$ cat src/rtl/spi_bus_monitor.sv
// Passive SPI bus monitor: decodes MOSI/MISO into parallel words in any CKP/CPH mode.
// Optional truncated-word error reporting is enabled by defining SPI_MON_ERR_EN.
module spi_bus_monitor #(
    parameter int WORD_W = 16,
    parameter int CNT_W  = 8
) (
    input  logic              clk,
    input  logic              rst,
    input  logic              CKP,
    input  logic              CPH,
    input  logic              CS,
    input  logic              SCK,
    input  logic              MOSI,
    input  logic              MISO,
    output logic [WORD_W-1:0] mosi_word,
    output logic [WORD_W-1:0] miso_word,
    output logic              word_valid,
    output logic [CNT_W-1:0]  word_count,
    output logic              busy,
    output logic              frame_err,
    output logic [CNT_W-1:0]  err_cnt
);

    // state  | meaning
    // RESYNC | after reset; wait for CS high before trusting the bus
    // IDLE   | CS high; wait for CS falling edge to start a frame
    // SHIFT  | CS low; shift one bit per sample edge, emit a word every WORD_W bits
    typedef enum logic [1:0] {
        ST_RESYNC,
        ST_IDLE,
        ST_SHIFT
    } state_t;

    localparam int BIT_W = $clog2(WORD_W);

    state_t state, state_nx;

    logic [2:0]        cs_sync, sck_sync;
    logic [1:0]        mosi_sync, miso_sync;
    logic              ckp_l, cph_l;
    logic [BIT_W-1:0]  bit_cnt;
    logic [WORD_W-1:0] mosi_sr, miso_sr;
    logic [WORD_W-1:0] mosi_next, miso_next;
    logic              cs_rise, cs_fall, sck_rise, sck_fall, sample;
    logic              start, shift_en, word_done;

    // CS syncs reset low so RESYNC only leaves on a genuinely high CS
    always_ff @(posedge clk or negedge rst) begin
        if (!rst) begin
            cs_sync   <= '0;
            sck_sync  <= '0;
            mosi_sync <= '0;
            miso_sync <= '0;
        end else begin
            cs_sync   <= {cs_sync[1:0], CS};
            sck_sync  <= {sck_sync[1:0], SCK};
            mosi_sync <= {mosi_sync[0], MOSI};
            miso_sync <= {miso_sync[0], MISO};
        end
    end

    assign cs_rise   = cs_sync[1] & ~cs_sync[2];
    assign cs_fall   = ~cs_sync[1] & cs_sync[2];
    assign sck_rise  = sck_sync[1] & ~sck_sync[2];
    assign sck_fall  = ~sck_sync[1] & sck_sync[2];
    assign sample    = (ckp_l == cph_l) ? sck_rise : sck_fall;
    assign mosi_next = {mosi_sr[WORD_W-2:0], mosi_sync[1]};
    assign miso_next = {miso_sr[WORD_W-2:0], miso_sync[1]};
    assign busy      = (state == ST_SHIFT);

    always_ff @(posedge clk or negedge rst) begin
        if (!rst) begin
            state <= ST_RESYNC;
        end else begin
            state <= state_nx;
        end
    end

    always_comb begin
        state_nx  = state;
        start     = 1'b0;
        shift_en  = 1'b0;
        word_done = 1'b0;
        case (state)
            ST_RESYNC: begin
                if (cs_sync[1]) state_nx = ST_IDLE;
            end
            ST_IDLE: begin
                if (cs_fall) begin
                    state_nx = ST_SHIFT;
                    start    = 1'b1;
                end
            end
            ST_SHIFT: begin
                // a CS edge in the same cycle as a sample edge drops the sample
                if (cs_rise) begin
                    state_nx = ST_IDLE;
                end else if (sample) begin
                    shift_en  = 1'b1;
                    word_done = (bit_cnt == BIT_W'(WORD_W - 1));
                end
            end
            default: state_nx = ST_RESYNC;
        endcase
    end

    always_ff @(posedge clk or negedge rst) begin
        if (!rst) begin
            ckp_l      <= 1'b0;
            cph_l      <= 1'b0;
            bit_cnt    <= '0;
            mosi_sr    <= '0;
            miso_sr    <= '0;
            mosi_word  <= '0;
            miso_word  <= '0;
            word_valid <= 1'b0;
            word_count <= '0;
        end else begin
            word_valid <= word_done;
            if (start) begin
                ckp_l      <= CKP;
                cph_l      <= CPH;
                bit_cnt    <= '0;
                word_count <= '0;
            end
            if (shift_en) begin
                mosi_sr <= mosi_next;
                miso_sr <= miso_next;
                bit_cnt <= word_done ? '0 : bit_cnt + 1'b1;
            end
            if (word_done) begin
                mosi_word <= mosi_next;
                miso_word <= miso_next;
                if (word_count != '1) word_count <= word_count + 1'b1;
            end
        end
    end

`ifdef SPI_MON_ERR_EN
    logic cut_word;
    assign cut_word = (state == ST_SHIFT) && cs_rise && (bit_cnt != '0);

    always_ff @(posedge clk or negedge rst) begin
        if (!rst) begin
            frame_err <= 1'b0;
            err_cnt   <= '0;
        end else begin
            frame_err <= cut_word;
            if (cut_word && (err_cnt != '1)) err_cnt <= err_cnt + 1'b1;
        end
    end
`else
    assign frame_err = 1'b0;
    assign err_cnt   = '0;
`endif

endmodule

$ cat config.mk
export PLATFORM = asap7
export DESIGN_NAME = spi_bus_monitor
export DESIGN_NICKNAME = d
export VERILOG_FILES = /design/src/rtl/spi_bus_monitor.sv
export SDC_FILE = /design/constraint.sdc
export NUM_CORES = 1
export LEC_CHECK = 0
export ABC_AREA = 1
export BUFFER_PORTS_ARGS = -buffer_cell BUFx2_ASAP7_75t_R
export CORE_ASPECT_RATIO = 1.2
export CORE_MARGIN = 1.2
export CORE_UTILIZATION = 36
export CORNER = BC
export DETAILED_ROUTE_END_ITERATION = 8
export PLACE_DENSITY = 0.66
export SYNTH_ARGS = -nofsm -noshare
export SYNTH_HDL_FRONTEND = slang
export SYNTH_SLANG_ARGS = --single-unit
$ cat constraint.sdc
# times in ps, capacitances in fF
create_clock -name clk -period 290 [get_ports clk]
set_input_delay 29 -clock clk [delete_from_list [all_inputs] [get_ports clk]]
set_output_delay 29 -clock clk [all_outputs]
set_load 1 [all_outputs]
==> flow_metrics.py, run 1 <==
metrics = {
    "setup_path": {
        "critical_path_class": "register to register",
        "regToRegEndpoint": "miso_sr[1]$_DFFE_PN0P_",
        "setup.worst_path.end": "miso_sr[1]$_DFFE_PN0P_",
        "critPathLaunchType": "register",
        "crit_fanout": 64,
        "cp-end-kind": "register",
        "reg2reg_slack_ps": 77,
        "timing.rr.start": "cph_l$_DFFE_PN0P_",
        "cp_data_required_time_ps": 325,
        "arrival_ps": 248,
        "crit_start": "cph_l$_DFFE_PN0P_",
        "rr_worst_depth": 6,
    },
    "layout": {
        "drive_gt1_share_pct": 22.1,
        "n_antenna_cell": 0,
        "fin_nets": 565,
        "num-fill-cells": 903,
        "area_delta_synth_final_pct": 18.9,
    },
    "pwr": {
        "ir_drop_v": 0.00364,
        "p_per_area_mw_per_mm2": 15100,
        "leakage_nw": 34.6,
    },
    "die": {
        "io_pins": 59,
        "coreArea_um2": 172,
        "start_util_pct": 36.8,
        "die_w_um": 14.5,
        "row_count": 53,
        "die_area_um2": 246,
        "die_h_um": 16.9,
    },
    "sta": {
        "layout_setup_ws_ps": 76.8,
        "fmax_mhz": 4690,
        "fin_tns_setup_ps": 0,
        "hold_slack_ps": 1.98,
        "setup_violations": 0,
        "rsz0062_at_grt": "no",
        "worstMarginPinSlew_ps": 203,
        "period_share_pct": 73.5,
        "hold_viol": 0,
        "slew_viol_final": 0,
        "max-slew-margin-rel_pct": 36.4,
        "finalClockSkew_ps": 3.10,
        "min_period_ps": 213,
    },
    "clock_tree": {
        "cts-root-buf": "BUFx4",
        "clkTransAtPathRegs_ps": 19,
        "cts.sinks": 89,
        "clock_latency_ps": 48,
        "htreeDepth": 3,
        "clockBufferDepth": 2,
        "cts_tree": "done",
        "post_cts_resize_count": 0,
        "cts_buffers": 9,
    },
    "min_path": {
        "hp-class": "input port to register",
    },
    "job": {
        "timing.max_cap.violations": 0,
    },
    "routing": {
        "wl_per_cell_um": 1.56,
        "routed-via-count": 3797,
        "wl_m2_um": 400,
        "dr.pass1.iters": 3,
        "dr_wl_m4_um": 75,
        "wl_mm": 1.04,
        "viasPerCell": 5.69,
        "ant_nets": 0,
        "wl_m3_um": 527,
        "drc": 0,
        "drt-initial-drc-count": 79,
    },
    "place": {
        "gp_congestion": 0.531,
        "place_ws_ps": 85.3,
        "hpwlAfterDp_um": 740,
        "port_buffers": 49,
    },
    "synthesis": {
        "yosysUniqueCellTypes": 26,
        "yosys_warnings": 1,
        "syn_inst": 408,
        "yosysTopAreaCell": "DFFASRHQNx1",
        "synth.yosys.seq_area_share_pct": 53.2,
        "synth_top_area_share_pct": 53.2,
        "synth_commonest_cells": "101 x OAI21x1, 89 x DFFASRHQNx1, 72 x INVx1, 46 x NAND2x1, 17 x NOR2x1",
        "avgSynthCellArea_um2": 0.155,
        "netlist_top_cells_area": "DFFASRHQNx1 53%, OAI21x1 19%, NAND2x1 6.3%",
        "async_flop_share_pct": 100,
        "yosys_most_used_dff": "DFFASRHQNx1",
        "yosysMostFrequentCell": "OAI21x1",
        "synth-seq-cells": 89,
        "syn-cell-area_um2": 63.4,
    },
    "global_routing": {
        "grt_pass1_wl_mm": 1.76,
        "grt_remaining_overflow": 0,
        "grt_max_degree": 90,
        "grtUsageTotal_pct": 5.53,
        "grt_pass1_vias": 3715,
    },
    "status": {
        "status": "completed",
    },
}
-- critical path, cell delays in order (launching register included) --
cell and delay (ps):
DFFASRHQNx1 54, XOR2x2 29, NAND2x1 10, AOI21x1 15
BUFx6f 32, NAND2x1 20, OA21x2 18
-- layout make-up --
type                    instances  area [µm²]  share of cell area [%]
well taps                     106        3.09                    4.10
clock buffers                  15        2.14                    2.84
flip-flops and latches         89        33.7                    44.8
inverters                      76        3.41                    4.53
repair buffers                 71        5.57                    7.39
multi-input cells             212        23.1                    30.7
tie cells                      98        4.29                    5.69
-- registers in the layout (all words and copies together) (netlist names), 3 cells and up --
name        cells
bit_cnt         4
cs_sync         3
miso_sr        15
miso_word      16
mosi_sr        15
mosi_word      16
sck_sync        3
word_count      8
-- routing by layer --
| layer | part of all wire (%) | GRT usage [%] | up-vias |
|---|---|---|---|
| M5 | 3.5 | 2.07 | 0 |
| M2 | 38 | 12.1 | 2137 |
| M7 | 0 | 0 | - |
| M6 | 0 | 0 | 0 |
| M1 | - | - | 1454 |
| M3 | 51 | 11.2 | 161 |
| M4 | 7.2 | 1.68 | 45 |
-- stage by stage --
stage,total power [mW],util [%],instance area (µm²),std cells
after floorplan,0.774,-,67.6,504
after CTS,1.14,43.6,75.1,663
after global routing,1.18,43.7,75.4,667
final,1.14,43.7,75.4,667
after detailed placement,0.805,41.9,72.1,637
after global placement,0.800,41.9,72.1,637
-- logic make-up after synthesis --
family | synth area share [%]
compound gates | 23.6
buf+inv | 10.2
flops | 53.2
simple gates | 11.1
xor+xnor | 1.79
other cells | 0.138
-- worst min-delay path by stage --
stage	from	to	slack, ps	depth (start not counted)
after detailed placement	MOSI	mosi_sync[0]$_DFF_PN0_	30	1
after global routing	SCK	sck_sync[0]$_DFF_PN0_	-0.2	3
after CTS	CS	cs_sync[0]$_DFF_PN0_	0.3	3
final	SCK	sck_sync[0]$_DFF_PN0_	2	3
after floorplan	rst	bit_cnt[0]$_DFFE_PN0P_	12	0
after global placement	MOSI	mosi_sync[0]$_DFF_PN0_	30	1
-- what timing repair did --
item,in CTS,in global routing
setup buffers,0,0
hold buffers,11,4
hold endpoints to repair,6,11
-- layout by cell type, fill, tap and decap left out, types with 3 or more instances in the layout --
| cell type | n |
|---|---|
| NAND2x1 | 46 |
| NOR2x2 | 4 |
| AND2x2 | 5 |
| TIEHIx1 | 89 |
| BUFx8 | 3 |
| AOI22x1 | 4 |
| BUFx4 | 9 |
| INVx1 | 72 |
| BUFx12 | 3 |
| TIELOx1 | 9 |
| AO21x1 | 5 |
| OA21x2 | 16 |
| OAI21x1 | 101 |
| BUFx6f | 5 |
| BUFx2 | 64 |
| NOR2x1 | 17 |
| AOI21x1 | 3 |
| XOR2x2 | 5 |
| DFFASRHQNx1 | 89 |
-- report_power, final --
| part | internal (mW) | leakage (nW) | switching, mW |
|---|---|---|---|
| Combinational | 0.108 | 23.3 | 0.125 |
| Sequential | 0.458 | 9.40 | 0.108 |
| Clock | 0.190 | 1.83 | 0.148 |
| Total | 0.755 | 34.6 | 0.381 |
Note: power is estimated with default switching activity, not from simulation.
==> run 2, diff against run 1 <==
- clock period: 290 -> 199 ps (I/O delays scaled with it)
==> run 2 against run 1 <==
Compared with the run above: sequential share of layout area fell by 0.62 points; clock power grew 28%; flip-flop and latch count unchanged; largest power group unchanged.
==> flow_metrics.py, run 2 (synthesis results as in run 1) <==
metrics = {
    "sta": {
        "slew_viol_final": 0,
        "fmax_mhz": 5080,
        "fin_tns_setup_ps": 0,
        "finalClockSkew_ps": 3.33,
        "worstMarginPinSlew_ps": 103,
        "max-slew-margin-rel_pct": 67.9,
        "min_period_ps": 197,
        "setup_violations": 0,
        "period_share_pct": 99.0,
        "hold_viol": 0,
    },
    "setup_path": {
        "path_buf_inv": 1,
        "critPathLaunchType": "register",
        "regToRegEndpoint": "mosi_sr[9]$_DFFE_PN0P_",
        "worst-path-stages": 6,
        "crit_fanout": 31,
        "path_delay_family": "flip-flops",
        "critical_path_class": "register to register",
        "path_cells": "XOR2x2 -> NAND2x1 -> AOI21x1 -> BUFx6f -> NAND2x1 -> OA21x2",
        "reg2reg_slack_ps": 2,
        "cp-end-kind": "register",
        "rr_worst_depth": 6,
        "critPathSlowestCell": "DFFASRHQNx1",
        "arrival_ps": 232,
        "cpMostUsedCell": "NAND2x1",
        "max_stage_delay_ps": 54,
        "timing.rr.start": "cph_l$_DFFE_PN0P_",
        "cp_data_required_time_ps": 234,
    },
    "clock_tree": {
        "clkTransAtPathRegs_ps": 20,
        "cts.sinks": 89,
        "cts_buffers": 9,
        "clock_latency_ps": 48,
        "post_cts_resize_count": 0,
        "htreeDepth": 3,
        "cts-root-buf": "BUFx4",
        "clockBufferDepth": 2,
        "cts_tree": "done",
    },
    "routing": {
        "dr.pass1.iters": 2,
        "wl_per_cell_um": 1.59,
        "drt-initial-drc-count": 60,
        "routed-via-count": 3962,
        "wl_mm": 1.08,
        "ant_nets": 0,
        "viasPerCell": 5.82,
        "drc": 0,
    },
    "job": {
        "timing.max_cap.violations": 0,
    },
    "min_path": {
        "min_to": "miso_sync[0]$_DFF_PN0_",
        "min_path_cells": 4,
        "worstHoldStart": "MISO",
        "hp-class": "input port to register",
    },
    "die": {
        "die_area_um2": 246,
        "io_pins": 59,
        "coreArea_um2": 172,
        "die_w_um": 14.5,
        "die_h_um": 16.9,
        "row_count": 53,
        "start_util_pct": 36.8,
    },
    "global_routing": {
        "grt_max_degree": 33,
        "grt_remaining_overflow": 0,
        "grt_pass1_wl_mm": 1.84,
        "grtUsageTotal_pct": 5.77,
        "grt_pass1_vias": 3873,
    },
    "layout": {
        "fin_nets": 579,
        "mostFrequentLayoutCells": "101 x OAI21x1, 89 x DFFASRHQNx1, 89 x TIEHIx1",
        "final_common_cell": "OAI21x1",
        "utilization_pct": 44.3,
        "top_regs": "miso_word x16, mosi_word x16",
        "n_antenna_cell": 0,
        "drive_gt1_share_pct": 24.0,
        "design_area_um2": 76.4,
        "stdcell_count": 681,
        "area_delta_synth_final_pct": 20.5,
    },
    "place": {
        "port_buffers": 49,
        "placed_cell_area_um2": 73.1,
        "gp_congestion": 0.526,
        "hpwlAfterDp_um": 787,
        "place_inst": 645,
    },
    "pwr": {
        "power_mw": 1.61,
        "leakage_nw": 35.8,
        "ir_drop_v": 0.00514,
        "p_per_area_mw_per_mm2": 21100,
    },
    "status": {
        "status": "completed",
    },
}
run 2: worst max path at each step:
stage                            from  slack, ps                       to
global route        cph_l$_DFFE_PN0P_      -0.06   mosi_sr[7]$_DFFE_PN0P_
finish              cph_l$_DFFE_PN0P_          2   mosi_sr[9]$_DFFE_PN0P_
detailed placement  cph_l$_DFFE_PN0P_          9   miso_sr[7]$_DFFE_PN0P_
floorplan           cph_l$_DFFE_PN0P_         21  miso_sr[11]$_DFFE_PN0P_
CTS                 cph_l$_DFFE_PN0P_          5   miso_sr[7]$_DFFE_PN0P_
global placement    cph_l$_DFFE_PN0P_         11   miso_sr[9]$_DFFE_PN0P_
run 2: layout make-up:
class                           count  area, µm²
Clock buffer                       14       1.71
Clock inverter                      1     0.0875
Fill cell                         859       95.9
Inverter                           76       3.41
Multi-Input combinational cell    212       23.1
Sequential cell                    89       33.7
Tap cell                          106       3.09
Tie cell                           98       4.29
Timing Repair Buffer               85       6.97
run 2: routing by layer:
| metal | track usage (%) | vias to the layer above | routed length [µm] | share of wire, % |
|---|---|---|---|---|
| M7 | 0 | - | 0 | 0 |
| M6 | 0 | 0 | 0 | 0 |
| M5 | 1.62 | 0 | 27 | 2.5 |
| M4 | 1.94 | 43 | 78 | 7.2 |
| M3 | 11.9 | 171 | 558 | 51 |
| M2 | 12.7 | 2267 | 420 | 39 |
| M1 | - | 1481 | - | - |
run 2: power breakdown:
part	internal, mW	switching (mW)	total [mW]
registers	0.666	0.155	0.821
clock network	0.214	0.219	0.433
logic	0.171	0.186	0.357
run 2: worst reg2reg max path, stage delays in order, from the launching register on:
cell and delay (ps):
DFFASRHQNx1 54, XOR2x2 29, NAND2x1 10, AOI21x1 21, BUFx6f 28, NAND2x1 25
OA21x2 17
run 2: through the flow:
step / hold WS [ps] / setup WS (ps)
2_1_floorplan: 3.00 / 20.6
3_3_place_gp: 21.0 / 10.6
3_5_place_dp: 21.1 / 8.85
4_1_cts: 2.84 / 5.35
5_1_grt: 1.99 / -0.0606
6_report: 4.86 / 2.04
run 2: timing repair:
action / CTS / global route
setup buffers: 0 / 2
hold buffers: 19 / 0
endpoints found under the hold margin: 33 / 0
setup endpoints to repair: 0 / 4
==> run 3, diff against run 2 <==
- BUFFER_PORTS_ARGS: -buffer_cell BUFx2_ASAP7_75t_R -> default
- DONT_BUFFER_PORTS: default -> 1
- PLACE_DENSITY: 0.66 -> 0.63
==> run 3 against run 2 <==
Compared with the run above: cell area down 3.1%; maximum frequency increased by 4.1%; total power down 2.1%; global-route usage is 0.13 points lower; largest cell class unchanged.
==> flow_metrics.py, run 3 (synthesis results as in run 1) <==
metrics = {
    "layout": {
        "fin_nets": 544,
        "num-fill-cells": 876,
        "area_delta_synth_final_pct": 16.8,
        "mostFrequentLayoutCells": "101 x OAI21x1, 89 x DFFASRHQNx1, 89 x TIEHIx1",
        "top_regs": "miso_word x16, mosi_word x16",
        "final_common_cell": "OAI21x1",
        "drive_gt1_share_pct": 18.8,
        "design_area_um2": 74.0,
        "n_antenna_cell": 0,
    },
    "sta": {
        "fin_tns_setup_ps": 0,
        "layout_setup_ws_ps": 9.85,
        "rsz0062_at_grt": "no",
        "max-slew-margin-rel_pct": 44.4,
        "period_share_pct": 95.1,
        "setup_violations": 0,
        "fmax_mhz": 5290,
        "hold_viol": 0,
        "worstMarginPinSlew_ps": 178,
        "finalClockSkew_ps": 2.89,
        "min_period_ps": 189,
        "slew_viol_final": 0,
    },
    "pwr": {
        "p_clk_share_pct": 24.2,
        "swShare_pct": 34.9,
        "p_switching_mw": 0.551,
        "p_int_mw": 1.03,
        "ir_drop_v": 0.00518,
        "p_per_area_mw_per_mm2": 21300,
        "seq_power_share_pct": 52.1,
        "p_comb_share_pct": 23.6,
        "leakage_nw": 34.3,
    },
    "clock_tree": {
        "cts.sinks": 89,
        "cts_buffers": 9,
        "clkTransAtPathRegs_ps": 17,
        "cts_tree": "done",
        "htreeDepth": 3,
        "cts-root-buf": "BUFx4",
        "clockBufferDepth": 2,
        "clock_latency_ps": 48,
    },
    "die": {
        "die_h_um": 16.9,
        "coreArea_um2": 172,
        "start_util_pct": 36.8,
        "row_count": 53,
        "die_w_um": 14.5,
        "die_area_um2": 246,
        "io_pins": 59,
    },
    "routing": {
        "drt-initial-drc-count": 78,
        "ant_nets": 0,
        "drc": 0,
        "viasPerCell": 5.81,
        "wl_per_cell_um": 1.71,
        "dr.pass1.iters": 3,
        "routed-via-count": 3744,
        "wl_mm": 1.10,
    },
    "setup_path": {
        "rr_worst_depth": 7,
        "critical_path_class": "register to register",
        "crit_fanout": 26,
        "arrival_ps": 222,
        "critPathLaunchType": "register",
        "cp-end-kind": "register",
        "cp_data_required_time_ps": 232,
    },
    "place": {
        "placed_cell_area_um2": 69.3,
        "port_buffers": 0,
        "place_ws_ps": 3.54,
        "hpwlAfterDp_um": 740,
        "gp_congestion": 0.549,
    },
    "global_routing": {
        "grt_pass1_wl_mm": 1.79,
        "grt_remaining_overflow": 0,
        "grt_max_degree": 67,
        "grt_pass1_vias": 3545,
        "grtUsageTotal_pct": 5.64,
    },
    "min_path": {
        "hp-class": "input port to asynchronous set/reset pin",
    },
    "status": {
        "status": "completed",
    },
    "job": {
        "timing.max_cap.violations": 0,
    },
}
==> run 3: final timing paths <==
check	startpoint	slack (ps)	endpoint
worst max-delay path	ckp_l$_DFFE_PN0P_	10	miso_word[11]$_DFFE_PN0P_
worst min-delay path	rst	1	miso_sr[6]$_DFFE_PN0P_
worst max register to register	ckp_l$_DFFE_PN0P_	10	miso_word[11]$_DFFE_PN0P_
worst min register to register	cs_sync[0]$_DFF_PN0_	31	cs_sync[1]$_DFF_PN0_
max in group asynchronous	rst	142	miso_word[12]$_DFFE_PN0P_
min in group clk	MISO	5	miso_sync[0]$_DFF_PN0_
==> run 3: metal layers <==
| metal | global-route usage [%] | up-vias | routed length, µm |
|---|---|---|---|
| M3 | 11.0 | 155 | 542 |
| M1 | - | 1410 | - |
| M7 | 0 | - | 0 |
| M4 | 1.75 | 41 | 80 |
| M5 | 2.15 | 0 | 39 |
| M6 | 0 | 0 | 0 |
| M2 | 12.8 | 2138 | 436 |
==> run 3: final cells by class <==
type                            count  area (µm²)  area share [%]
Multi-Input combinational cell    212        23.1            31.2
Clock buffer                       13        1.47            1.99
Tap cell                          106        3.09            4.17
Sequential cell                    89        33.7            45.6
Timing Repair Buffer               50        4.91            6.64
Inverter                           76        3.41            4.61
Tie cell                           98        4.29            5.79
==> run 3: worst max-delay path, cell delays in order, from the launching register on <==
cell         delay [ps]
DFFASRHQNx1          53
XOR2x2               33
NAND2x1               8
AOI21x1              12
BUFx6f               17
NAND2x2              10
BUFx12f              18
OAI21x1              13
==> run 3: power by group through the flow <==
stage,Sequential [mW],Combinational [mW],Clock (mW)
2_1_floorplan,0.820,0.309,0
3_3_place_gp,0.839,0.310,0
3_5_place_dp,0.840,0.315,0
4_1_cts,0.827,0.349,0.393
5_1_grt,0.836,0.396,0.410
6_report,0.823,0.373,0.383
==> run 3: through the flow <==
step | hold slack, ps | util (%) | std cells | power (mW)
finish | 1.25 | 43.0 | 644 | 1.58
global route | 2.00 | 43.0 | 644 | 1.64
CTS | 2.59 | 42.2 | 634 | 1.57
detailed placement | 9.97 | 40.2 | 595 | 1.16
global placement | 9.99 | 40.2 | 595 | 1.15
floorplan | 3.00 | - | 504 | 1.13
==> run 3: repair_timing <==
item	in CTS	in global routing
endpoints found under the hold margin	95	0
setup buffers	0	7
endpoints found under the setup margin	0	54
hold buffers	26	0
